**config.mk**
```make
export PLATFORM = ihp-sg13g2
export DESIGN_NAME = card_sprite_reader
export DESIGN_NICKNAME = d
export VERILOG_FILES = /design/src/rtl/card_pkg.sv /design/src/rtl/card_hit_addr.sv /design/src/rtl/card_sprite_reader.sv
export SDC_FILE = /design/constraint.sdc
export NUM_CORES = 1
export LEC_CHECK = 0
export ABC_AREA = 1
export BUFFER_PORTS_ARGS = -buffer_cell sg13g2_buf_2
export CORE_MARGIN = 18
export CORE_UTILIZATION = 49
export DETAILED_ROUTE_END_ITERATION = 8
export PLACE_DENSITY = 0.86
export SLEW_MARGIN = 20
export SYNTH_ARGS = -nofsm -noshare
export SYNTH_HDL_FRONTEND = slang
export SYNTH_SLANG_ARGS = --single-unit
export TNS_END_PERCENT = 20
```
**constraint.sdc**
```tcl
create_clock -name clock -period 1.3 [get_ports clock]
set_input_delay 0.195 -clock clock [delete_from_list [all_inputs] [get_ports clock]]
set_output_delay 0.195 -clock clock [all_outputs]
set_load 0.05 [all_outputs]
```
**src/rtl/card_pkg.sv**
```systemverilog
// Shared constants and types for the card sprite reader.
//   CARD_W / CARD_H : default sprite size in pixels (their product is the 512-word memory)
//   TRANSPARENT     : default see-through colour code
//   SCREEN_W/H      : visible area limits, used to clip overhanging cards
//   pos_state_e     : position-update FSM states
package card_pkg;

    localparam int unsigned CARD_W      = 16;
    localparam int unsigned CARD_H      = 32;
    localparam logic [2:0]  TRANSPARENT = 3'b000;

    localparam int unsigned SCREEN_W = 256;
    localparam int unsigned SCREEN_H = 240;

    typedef enum logic {
        IDLE,
        PENDING
    } pos_state_e;

endpackage

```
**src/rtl/card_hit_addr.sv**
```systemverilog
// Combinational hit test and sprite-memory address generation.
//   pixelX, pixelY, videoOn    : current raster position
//   activeX, activeY, activeEn : card position in effect for this frame
//   hit                        : pixel lies inside the visible part of the card
//   addr                       : row-major offset of the pixel inside the card
module card_hit_addr
    import card_pkg::*;
#(
    parameter int unsigned CARD_W = card_pkg::CARD_W,
    parameter int unsigned CARD_H = card_pkg::CARD_H
) (
    input  logic [8:0] pixelX,
    input  logic [7:0] pixelY,
    input  logic       videoOn,
    input  logic [7:0] activeX,
    input  logic [7:0] activeY,
    input  logic       activeEn,
    output logic       hit,
    output logic [8:0] addr
);

    // 10-bit compares so activeX+CARD_W never wraps past 255.
    logic [9:0] px, py, ax, ay;
    logic       inX, inY, onScreen;
    logic [8:0] dx, dy;

    always_comb begin
        px = {1'b0, pixelX};
        py = {2'b00, pixelY};
        ax = {2'b00, activeX};
        ay = {2'b00, activeY};

        inX      = (px >= ax) && (px < ax + 10'(CARD_W));
        inY      = (py >= ay) && (py < ay + 10'(CARD_H));
        // Explicit clip: a card overhanging the right/bottom edge must not
        // leak into blanking even if videoOn is misbehaving.
        onScreen = (px < 10'(SCREEN_W)) && (py < 10'(SCREEN_H));

        hit = videoOn & activeEn & inX & inY & onScreen;

        // Only meaningful when hit; offsets then fit comfortably in 9 bits.
        dx   = pixelX - {1'b0, activeX};
        dy   = {1'b0, pixelY} - {1'b0, activeY};
        addr = dy * 9'(CARD_W) + dx;
    end

endmodule

```
**src/rtl/card_sprite_reader.sv**
```systemverilog
// Card sprite reader: double-buffered card position plus a two-stage pixel
// pipeline that fetches sprite colours from an external 512-word memory.
//   clock, resetN         : system clock, synchronous active-low reset
//   pixelX/pixelY/videoOn : raster position (stage 0)
//   frameStart            : start of vertical blanking; applies a pending position
//   cardX/cardY/cardEn    : requested position, captured on posLoad
//   RE, rAddr             : memory read request (stage 1)
//   dataIn                : memory data for the stage-1 request
//   pixelOut, pixelValid  : sprite colour and opacity (stage 2)
//   posPending            : a captured position awaits frameStart
// CARD_W*CARD_H must equal 512 to match the memory.
module card_sprite_reader
    import card_pkg::*;
#(
    parameter int unsigned CARD_W      = card_pkg::CARD_W,
    parameter int unsigned CARD_H      = card_pkg::CARD_H,
    parameter logic [2:0]  TRANSPARENT = card_pkg::TRANSPARENT
) (
    input  logic       clock,
    input  logic       resetN,
    input  logic [8:0] pixelX,
    input  logic [7:0] pixelY,
    input  logic       videoOn,
    input  logic       frameStart,
    input  logic [7:0] cardX,
    input  logic [7:0] cardY,
    input  logic       cardEn,
    input  logic       posLoad,
    output logic       RE,
    output logic [8:0] rAddr,
    input  logic [2:0] dataIn,
    output logic [2:0] pixelOut,
    output logic       pixelValid,
    output logic       posPending
);

    pos_state_e state;
    logic [7:0] pendX, pendY, activeX, activeY;
    logic       pendEn, activeEn;
    logic       hit;
    logic [8:0] addr;

    card_hit_addr #(
        .CARD_W (CARD_W),
        .CARD_H (CARD_H)
    ) u_hit_addr (
        .pixelX   (pixelX),
        .pixelY   (pixelY),
        .videoOn  (videoOn),
        .activeX  (activeX),
        .activeY  (activeY),
        .activeEn (activeEn),
        .hit      (hit),
        .addr     (addr)
    );

    assign posPending = (state == PENDING);

    always_ff @(posedge clock) begin
        if (!resetN) begin
            state      <= IDLE;
            pendX      <= '0;
            pendY      <= '0;
            pendEn     <= 1'b0;
            activeX    <= '0;
            activeY    <= '0;
            activeEn   <= 1'b0;
            RE         <= 1'b0;
            rAddr      <= '0;
            pixelOut   <= '0;
            pixelValid <= 1'b0;
        end else begin
            // Active registers only change on frameStart, so a frame never tears.
            if (posLoad && frameStart) begin
                activeX  <= cardX;
                activeY  <= cardY;
                activeEn <= cardEn;
                state    <= IDLE;
            end else if (posLoad) begin
                pendX  <= cardX;
                pendY  <= cardY;
                pendEn <= cardEn;
                state  <= PENDING;
            end else if (frameStart && state == PENDING) begin
                activeX  <= pendX;
                activeY  <= pendY;
                activeEn <= pendEn;
                state    <= IDLE;
            end

            // Stage 1: RE doubles as the stage-1 hit flag.
            RE <= hit;
            if (hit) begin
                rAddr <= addr;
            end

            // Stage 2
            pixelOut   <= RE ? dataIn : 3'b000;
            pixelValid <= RE && (dataIn != TRANSPARENT);
        end
    end

endmodule

```
==> impl_metrics.csv, run 1 <==
group,metric,value,unit
synth,yosys.area_share.simple,0.2608,
placement,dp_hpwl,9219,um
floorplanning,die-width,143.9,um
detailed_routing,vias_per_cell,5.128,
placement,pre_cts_slack,-135.0,ps
timing,worst_slew_pin_slew,359.5,ps
critical_path,path_max_fanout,8,
synth,yosys_warnings,1,
detailed_routing,route.metal4.wl,477,um
critical_path,worstPathArrival,1520,ps
detailed_routing,drtPass1Iterations,4,
floorplanning,n_tap_cell,0,
timing,drv_fanout,0,
timing,setup_viol,10,
synth,synth-compound-area-share,0.1860,
timing,period_needed,1406,ps
min_path,hold_path_class,"input pin to flop",
clock_tree,clock-sinks,49,
synth,synth_cell_types,30,
power_and_ir_drop,seqPwrFrac,0.617,
grt,grt_busiest_layer,"Metal2",
final_layout,nets,654,
final_layout,drive_above_1_share,0.2350,
timing,slew_viol_final,0,
clock_tree,cts_tree,"done",
synth,muxShareOfSynthArea,0,
power_and_ir_drop,leakagePower,0.2848,uW
power_and_ir_drop,vdd_drop_max,0.006476,V
grt,grt_pass1_vias,3082,
final_layout,layout_common_cells,"buf_1 (83), buf_2 (59), o21ai_1 (58), inv_1 (53), tiehi (49)",
floorplanning,die_h,143.9,um
grt,antenna_found_initial,0,
synth,synth_comb_area_leader,"simple AND/OR/NAND/NOR gates",
final_layout,diodes,0,
timing,finalCritPeriodShare,1.081,
power_and_ir_drop,power.switching,776.1,uW
placement,io_buffers,56,
synth,yosysSeqAreaShare,0.4208,
detailed_routing,wl_metal2,6758,um
grt,grt_pass1_wl,18430,um
grt,metal3_usage,0.1041,
power_and_ir_drop,p_per_area,470.3,nW/um^2
synth,synth_area,5704,sq um
clock_tree,htreeDepth,3,
clock_tree,insertion_delay,240,ps
critical_path,worstPathCellList,"xor2_1 -> buf_1 -> nor2_2 -> nor2_2 -> nand2_2 -> nand2_2 -> nand2_2 -> nand2_2 -> nand2_2 -> nand2_2 -> inv_2 -> nor2_2 -> nand2_2 -> nor2_2 -> buf_8 -> nand2_1 -> a21oi_1",
critical_path,cp_data_required_time,1410,ps
timing,hold_slack,110.9,ps
status,status,"finished with violations",
timing,hold_violations,0,
detailed_routing,ant_nets,0,
floorplanning,core_area,11380,sq um
final_layout,area_growth,30.31,%
detailed_routing,wirelength,11570,um
synth,synth_xor_xnor_area_share,0.05598,
clock_tree,cts_buffers,9,
power_and_ir_drop,p_comb_frac,0.207,
final_layout,fillers,603,
power_and_ir_drop,p_sw_frac,0.2220,
status,violations,"setup timing",
synth,avgSynthCellArea,13.58,sq um
grt,grt_overflow,0,
clock_tree,cts_hold_buf,0,
critical_path,start_kind,"flop",
detailed_routing,wire_per_inst,18.75,um
detailed_routing,metal3_length,4333,um
floorplanning,placement_rows,28,
grt,grt_usage,0.07893,
detailed_routing,route.vias.total,3164,
synth,synth_cells,420,
critical_path,cp.buffers_inverters,3,
timing,fmax,0.7113,GHz
floorplanning,ios,57,
synth,synth-seq-cells,49,
critical_path,slowest_delay,210,ps
timing,relSlewSlack,0.8566,
floorplanning,fp.dieArea,20710,sq um
power_and_ir_drop,p_int,2719,uW
critical_path,critPathKind,"flop to flop",
critical_path,cpMostUsedCell,"nand2_2",
clock_tree,cts_root_buf,"buf_4",
grt,use_metal4,0.001135,
flow_run,drv_cap,0,
timing,fin_skew,6.430,ps
final_layout,layout_commonest_cell,"buf_1",
timing,rsz0062_at_grt,"yes",
timing,worst_slack,-105.9,ps
power_and_ir_drop,p_clk_frac,0.175,
detailed_routing,dr.first_iter.drc_count,171,
clock_tree,cts.reportedPaths.clkPinSlew,50,ps
critical_path,cpMaxStageDelayCell,"dfrbpq_2",
grt,metal2_usage,0.2251,
floorplanning,start_util,0.5013,
clock_tree,clock_path_buffers,2,
placement,gp_congestion,0.5015,
detailed_routing,drcViolationCount,0,
critical_path,critPathCaptureType,"flop",
critical_path,cpLargestDelayFamily,"simple AND/OR/NAND/NOR gates",
grt,grt_max_degree,9,
-- cell usage after synthesis --
library cell / number / area (sq um)
nand2b_1: 23 / 208.7
nor4_1: 1 / 10.89
inv_2: 3 / 21.77
nor3_2: 1 / 16.33
inv_1: 47 / 255.8
nor2_2: 9 / 97.98
nand3_1: 11 / 99.79
nand4_1: 1 / 10.89
nor2b_1: 9 / 81.65
nand3b_1: 2 / 25.40
buf_1: 13 / 94.35
xor2_1: 8 / 116.1
nor2b_2: 3 / 38.10
nor3_1: 5 / 45.36
nand2b_2: 1 / 14.52
nand2_2: 25 / 272.2
inv_4: 3 / 32.66
dfrbpq_1: 49 / 2400
xnor2_1: 14 / 203.2
a221oi_1: 1 / 14.52
and2_1: 1 / 9.072
tiehi: 1 / 7.258
nand2_1: 55 / 399.2
nor2_1: 20 / 145.2
a21oi_1: 45 / 408.2
buf_8: 1 / 23.59
or3_1: 1 / 12.70
o21ai_1: 58 / 526.2
a22oi_1: 5 / 54.24
a21oi_2: 4 / 58.06
-- cell families (layout without fill, tap and decap cells) --
family	after synthesis	count (layout)
and+or+nand+nor	168	168
other	1	49
buffers and inverters	67	216
AOI/OAI and AO/OA	113	113
xor gates and xnor gates	22	22
DFF	49	49
-- stage by stage --
stage            util  total power [uW]  std cells  instance area, sq um  TNS (ps)
5_1_grt        0.6532              3661        617                  7434     -1795
3_5_place_dp   0.6175              2840        579                  7027     -1123
4_1_cts        0.6489              3490        615                  7385    -240.4
6_report       0.6532              3496        617                  7434    -886.8
2_1_floorplan       -              2618        468                  6053         0
3_3_place_gp   0.6162              2809        577                  7013    -404.5
-- repair_timing --
action	4_1_cts	5_1_grt
endpoints found under the hold margin	0	0
setup buffers	20	4
endpoints found under the setup margin	10	10
gates resized for setup	15	10
pin swaps	11	9
-- sequential cells by signal, summed over array words and instances, names as in the netlist --
name and count:
posPending 1, activeY 8, rAddr 9, activeEn 1, pixelOut 3, pendY 8, pixelValid 1, pendEn 1
RE 1, pendX 8, activeX 8
-- power groups by stage --
stage / registers (uW) / logic, uW / clock network, uW
finish: 2160 / 725 / 613
global route: 2160 / 805 / 696
CTS: 2160 / 695 / 640
detailed placement: 2180 / 659 / 0
global placement: 2180 / 632 / 0
floorplan: 2180 / 443 / 0
-- layout make-up --
class | instances | area (sq um) | area share
multi-input combinational | 303 | 2930 | 0.3942
sequential | 49 | 2411 | 0.3244
timing repair buffer | 147 | 1256 | 0.1689
tie | 49 | 355.6 | 0.04784
inverter | 53 | 312.1 | 0.04198
clock buffer | 9 | 130.6 | 0.01757
clock inverter | 7 | 38.10 | 0.005126
-- metal layers --
metal / vias up / share of wire
Metal1: 1735 / -
Metal2: 1337 / 0.58
Metal3: 92 / 0.37
Metal4: 0 / 0.041
Metal5: - / 0
-- path summary, 6_finish.rpt --
kind / from / end / slack [ps] / depth (start not counted)
max: activeX[2] / rAddr[6] / -110 / 17
min: frameStart / posPending / 110 / 2
max reg2reg: activeX[2] / rAddr[6] / -110 / 17
min reg2reg: rAddr[3] / rAddr[3] / 310 / 2
Note: power is estimated with default switching activity, not from simulation.
==> run 2: changes to the inputs <==
- PLACE_DENSITY: 0.86 -> 0.74
==> run 2 against run 1 <==
Against the previous run:
- the run still ends with setup timing unresolved
- total power rose by 0.20%
- fmax rose by 0.99%
- register-to-register slack barely moved
- non-clock buffer count fell by 2
- combinational power barely moved
- wire length fell by 2.1%
- flip-flop and latch count did not move
- critical path depth fell by 3
- design area fell by 0.56%
- sequential power barely moved
- count of clock-buffer cells in the layout did not move
- first-iteration DRC count rose by 5.8%
- critical endpoint is now rAddr[8]
==> impl_metrics.csv, run 2 (same netlist as run 1, synthesis figures left out) <==
group,metric,value,unit
status,status,"finished with violations",
status,violations,"setup timing",
placement,io_buffers,56,
detailed_routing,vias_per_cell,5.024,
floorplanning,fp.dieArea,20710,sq um
timing,fin_tns_setup,-308.7,ps
critical_path,cp_data_required_time,1420,ps
floorplanning,placement_rows,28,
power_and_ir_drop,vdd_drop_max,0.005698,V
final_layout,layout_commonest_cell,"buf_1",
clock_tree,clock_path_buffers,2,
power_and_ir_drop,p_per_area,473.8,nW/um^2
timing,setup_viol,8,
timing,drv_fanout,0,
clock_tree,cts_hold_buf,0,
final_layout,drive_above_1_share,0.2407,
clock_tree,cts_tree,"done",
critical_path,worstPathArrival,1510,ps
floorplanning,start_util,0.5013,
grt,use_metal4,0.005674,
clock_tree,cts.reportedPaths.clkPinSlew,50,ps
power_and_ir_drop,leakagePower,0.2816,uW
critical_path,path_max_fanout,4,
timing,fin_skew,4.709,ps
grt,grt_max_degree,9,
timing,fmax,0.7184,GHz
grt,grt_busiest_layer,"Metal2",
min_path,hold_path_class,"input pin to flop",
floorplanning,die_h,143.9,um
final_layout,nets,652,
detailed_routing,wire_per_inst,18.42,um
detailed_routing,drcViolationCount,0,
grt,grt_pass1_vias,3109,
clock_tree,cts_root_buf,"buf_4",
grt,metal2_usage,0.2231,
critical_path,start_kind,"flop",
floorplanning,n_tap_cell,0,
grt,grt_pass1_wl,18330,um
clock_tree,insertion_delay,230,ps
timing,slew_viol_final,0,
timing,rsz0062_at_grt,"yes",
clock_tree,clock-sinks,49,
clock_tree,cts_buffers,9,
final_layout,layout_common_cells,"buf_1 (86), o21ai_1 (58), buf_2 (58), inv_1 (53), tiehi (49)",
timing,worst_slack,-92.04,ps
timing,hold_violations,0,
floorplanning,core_area,11380,sq um
floorplanning,ios,57,
placement,gp_congestion,0.4780,
timing,relSlewSlack,0.8926,
final_layout,largest-register,"rAddr",
detailed_routing,drtPass1Iterations,4,
clock_tree,htreeDepth,3,
final_layout,largest_register_ff_count,9,
critical_path,critPathKind,"flop to flop",
flow_run,drv_cap,0,
detailed_routing,route.vias.total,3090,
grt,grt_usage,0.07883,
detailed_routing,dr.first_iter.drc_count,181,
timing,period_needed,1392,ps
power_and_ir_drop,total_power,3503,uW
grt,grt_overflow,0,
floorplanning,die-width,143.9,um
placement,dp_hpwl,9161,um
timing,finalCritPeriodShare,1.071,
grt,antenna_found_initial,0,
detailed_routing,wirelength,11330,um
final_layout,area_growth,29.58,%
grt,metal3_usage,0.1019,
timing,worst_slew_pin_slew,269.4,ps
final_layout,diodes,0,
critical_path,critPathCaptureType,"flop",
detailed_routing,ant_nets,0,
run 2: changes by cell type in the layout (fill, tap and decap cells not counted), moves of 3 or more:
| cell | change |
|---|---|
| nand2_1 | -5 |
| nand2_2 | +5 |
| buf_8 | -4 |
| buf_1 | +3 |
run 2: cell type report:
type | instances | area, sq um
fill | 627 | 3988
multi-input combinational | 303 | 2965
sequential | 49 | 2413
timing repair buffer | 145 | 1174
tie | 49 | 355.6
inverter | 53 | 315.7
clock buffer | 9 | 130.6
clock inverter | 7 | 38.10
run 2: report_power, final:
group          internal [uW]  switching [uW]
sequential              2120            34.8
clock                    272             346
combinational            317             411
run 2: metal layers:
metal	vias to the layer above	wire length, um
Metal1	1739	-
Metal3	73	4170
Metal5	-	0
Metal4	0	546
Metal2	1278	6612
run 2: timing repair:
action	4_1_cts	5_1_grt
pin swaps	14	9
resized for setup	23	10
setup endpoints to repair	10	10
setup buffers	16	5
run 2: path summary, 6_finish.rpt:
check,from,endpoint,cells after the start,slack [ps]
setup / recovery,activeY[1],rAddr[8],14,-90
hold / removal,frameStart,posPending,2,100
setup reg to reg,activeY[1],rAddr[8],14,-90
hold reg to reg,rAddr[5],rAddr[5],2,310
run 2: critical path, cell delays in order (launching register included):
cell,delay (ps)
dfrbpq_2,220
buf_1,80
xnor2_1,110
nand2_1,60
nand3_1,120
nand3b_1,70
nand2_1,70
nand2_1,60
nand2_2,60
nand2_2,40
nand2_2,90
a21oi_2,100
nand2_2,70
nor2b_2,90
nor2b_2,40
run 2: stage by stage:
| stage | std cells | utilization | instance area (sq um) | setup slack (ps) | hold WS [ps] |
|---|---|---|---|---|---|
| finish | 615 | 0.6496 | 7392 | -92.04 | 104.0 |
| global route | 615 | 0.6496 | 7392 | -200.5 | 88.87 |
| CTS | 612 | 0.6440 | 7328 | -47.30 | 89.94 |
| detailed placement | 580 | 0.6124 | 6969 | -133.7 | 292.1 |
| global placement | 580 | 0.6124 | 6969 | -111.1 | 283.2 |
| floorplan | 468 | - | 6053 | 44.94 | 253.7 |
==> run 3: changes to the inputs <==
- SETUP_SLACK_MARGIN: default -> 0.1
- TNS_END_PERCENT: 20 -> 1
==> run 3 against run 2 <==
Against the previous run:
- the flow still finishes with violations (setup timing)
- largest cell class unchanged
- critical endpoint is now rAddr[1]
- count of clock-buffer cells in the layout is the same
- die area did not move
- critical path depth up 2
- highest routed layer unchanged
==> impl_metrics.csv, run 3 (same netlist as run 1, synthesis figures left out) <==
group,metric,value,unit
min_path,hold_path_class,"input pin to flop",
floorplanning,fp.dieArea,20710,sq um
grt,grt_pass1_wl,17910,um
clock_tree,htreeDepth,3,
critical_path,worstPathArrival,1510,ps
detailed_routing,drtPass1Iterations,4,
status,status,"finished with violations",
critical_path,cp_data_required_time,1410,ps
floorplanning,start_util,0.5013,
clock_tree,insertion_delay,230,ps
clock_tree,clock_path_buffers,2,
placement,dp.cells,576,
detailed_routing,metal3_length,4183,um
floorplanning,ios,57,
timing,fin_tns_setup,-448.6,ps
grt,grt_overflow,0,
placement,io_buffers,56,
final_layout,largest-register,"rAddr",
floorplanning,die-width,143.9,um
critical_path,r2r-start,"activeX[1]",
timing,setup_viol,8,
grt,grt_pass1_vias,3147,
status,violations,"setup timing",
critical_path,start_kind,"flop",
floorplanning,core_area,11380,sq um
clock_tree,cts_buffers,9,
clock_tree,cts_root_buf,"buf_4",
final_layout,largest_register_ff_count,9,
clock_tree,clock-sinks,49,
placement,placed_area,6944,sq um
final_layout,final_cells,611,
min_path,hold_start,"frameStart",
final_layout,fillers,628,
detailed_routing,dr.first_iter.drc_count,207,
critical_path,critPathCaptureType,"flop",
final_layout,diodes,0,
final_layout,layout_common_cells,"buf_1 (75), buf_2 (65), o21ai_1 (58), inv_1 (54), tiehi (49)",
grt,antenna_found_initial,0,
timing,drv_fanout,0,
placement,dp_hpwl,8939,um
floorplanning,placement_rows,28,
timing,relSlewSlack,0.9004,
detailed_routing,route.vias.total,3017,
floorplanning,n_tap_cell,0,
timing,hold_slack,102.0,ps
final_layout,area_growth,28.44,%
power_and_ir_drop,vdd_drop_max,0.004252,V
timing,worst_slew_pin_slew,249.7,ps
timing,slew_viol_final,0,
timing,period_needed,1402,ps
placement,gp_congestion,0.4738,
detailed_routing,wire_per_inst,17.81,um
final_layout,nets,648,
grt,grt_usage,0.07551,
final_layout,final_cell_area,7327,sq um
detailed_routing,wirelength,10880,um
critical_path,critPathKind,"flop to flop",
clock_tree,cts.reportedPaths.clkPinSlew,50,ps
critical_path,path_max_fanout,3,
final_layout,drive_above_1_share,0.2324,
detailed_routing,route.metal4.wl,308,um
critical_path,critPathLaunch,"activeX[1]",
timing,finalCritPeriodShare,1.078,
final_layout,regArea,2411,sq um
power_and_ir_drop,p_per_area,471.5,nW/um^2
grt,grt_max_degree,9,
detailed_routing,ant_nets,0,
final_layout,multi_input_area,2923,sq um
flow_run,drv_cap,0,
detailed_routing,wl_metal2,6387,um
timing,fmax,0.7135,GHz
detailed_routing,drcViolationCount,0,
detailed_routing,vias_per_cell,4.938,
clock_tree,cts_tree,"done",
timing,hold_violations,0,
timing,rsz0062_at_grt,"yes",
timing,fin_skew,7.278,ps
timing,worst_slack,-101.5,ps
final_layout,utilization,0.6438,
power_and_ir_drop,leakagePower,0.2845,uW
final_layout,layout_commonest_cell,"buf_1",
floorplanning,die_h,143.9,um
==> run 3: stage by stage <==
step | total power (uW) | worst slack [ps]
finish | 3455 | -101.5
global route | 3618 | -221.1
CTS | 3467 | -49.64
detailed placement | 2820 | -194.5
global placement | 2799 | -125.0
floorplan | 2619 | 53.46
==> run 3: where the power goes <==
part	total, uW	internal [uW]	switching, uW
Clock	623	272	351
Combinational	677	301	376
Sequential	2150	2120	33.9
==> run 3: cell type report <==
type,instances,area share
multi-input combinational,303,0.3990
sequential,49,0.3291
timing repair buffer,141,0.1580
tie,49,0.04854
inverter,53,0.04235
clock buffer,9,0.01783
clock inverter,7,0.005201
==> run 3: metal layers <==
metal / vias to the layer above / track usage / part of all wire
Metal1: 1725 / - / -
Metal2: 1243 / 0.2077 / 0.59
Metal3: 49 / 0.1048 / 0.38
Metal4: 0 / 0.002043 / 0.028
Metal5: - / 0 / 0
==> run 3: critical path, stage by stage, from the launching register on <==
cell	delay (ps)
dfrbpq_2	210
nand2_2	60
buf_1	70
buf_1	60
buf_1	60
buf_1	60
buf_1	70
buf_2	70
buf_2	70
buf_2	70
buf_2	70
buf_2	70
buf_2	70
nor2b_2	80
xor2_1	80
nand2_1	60
a21oi_1	60
==> run 3: worst paths after layout <==
path / to / slack [ps] / depth (start not counted)
worst max-delay path: rAddr[1] / -100 / 16
worst min-delay path: posPending / 100 / 2
worst min register to register: rAddr[0] / 300 / 2
worst max register to register: rAddr[1] / -100 / 16
==> run 3: timing repair <==
action                     4_1_cts  5_1_grt
setup endpoints to repair       10       10
gates resized for setup         16        8
hold buffers                     0        0
setup buffers                   19        0
pin swaps                       14        8
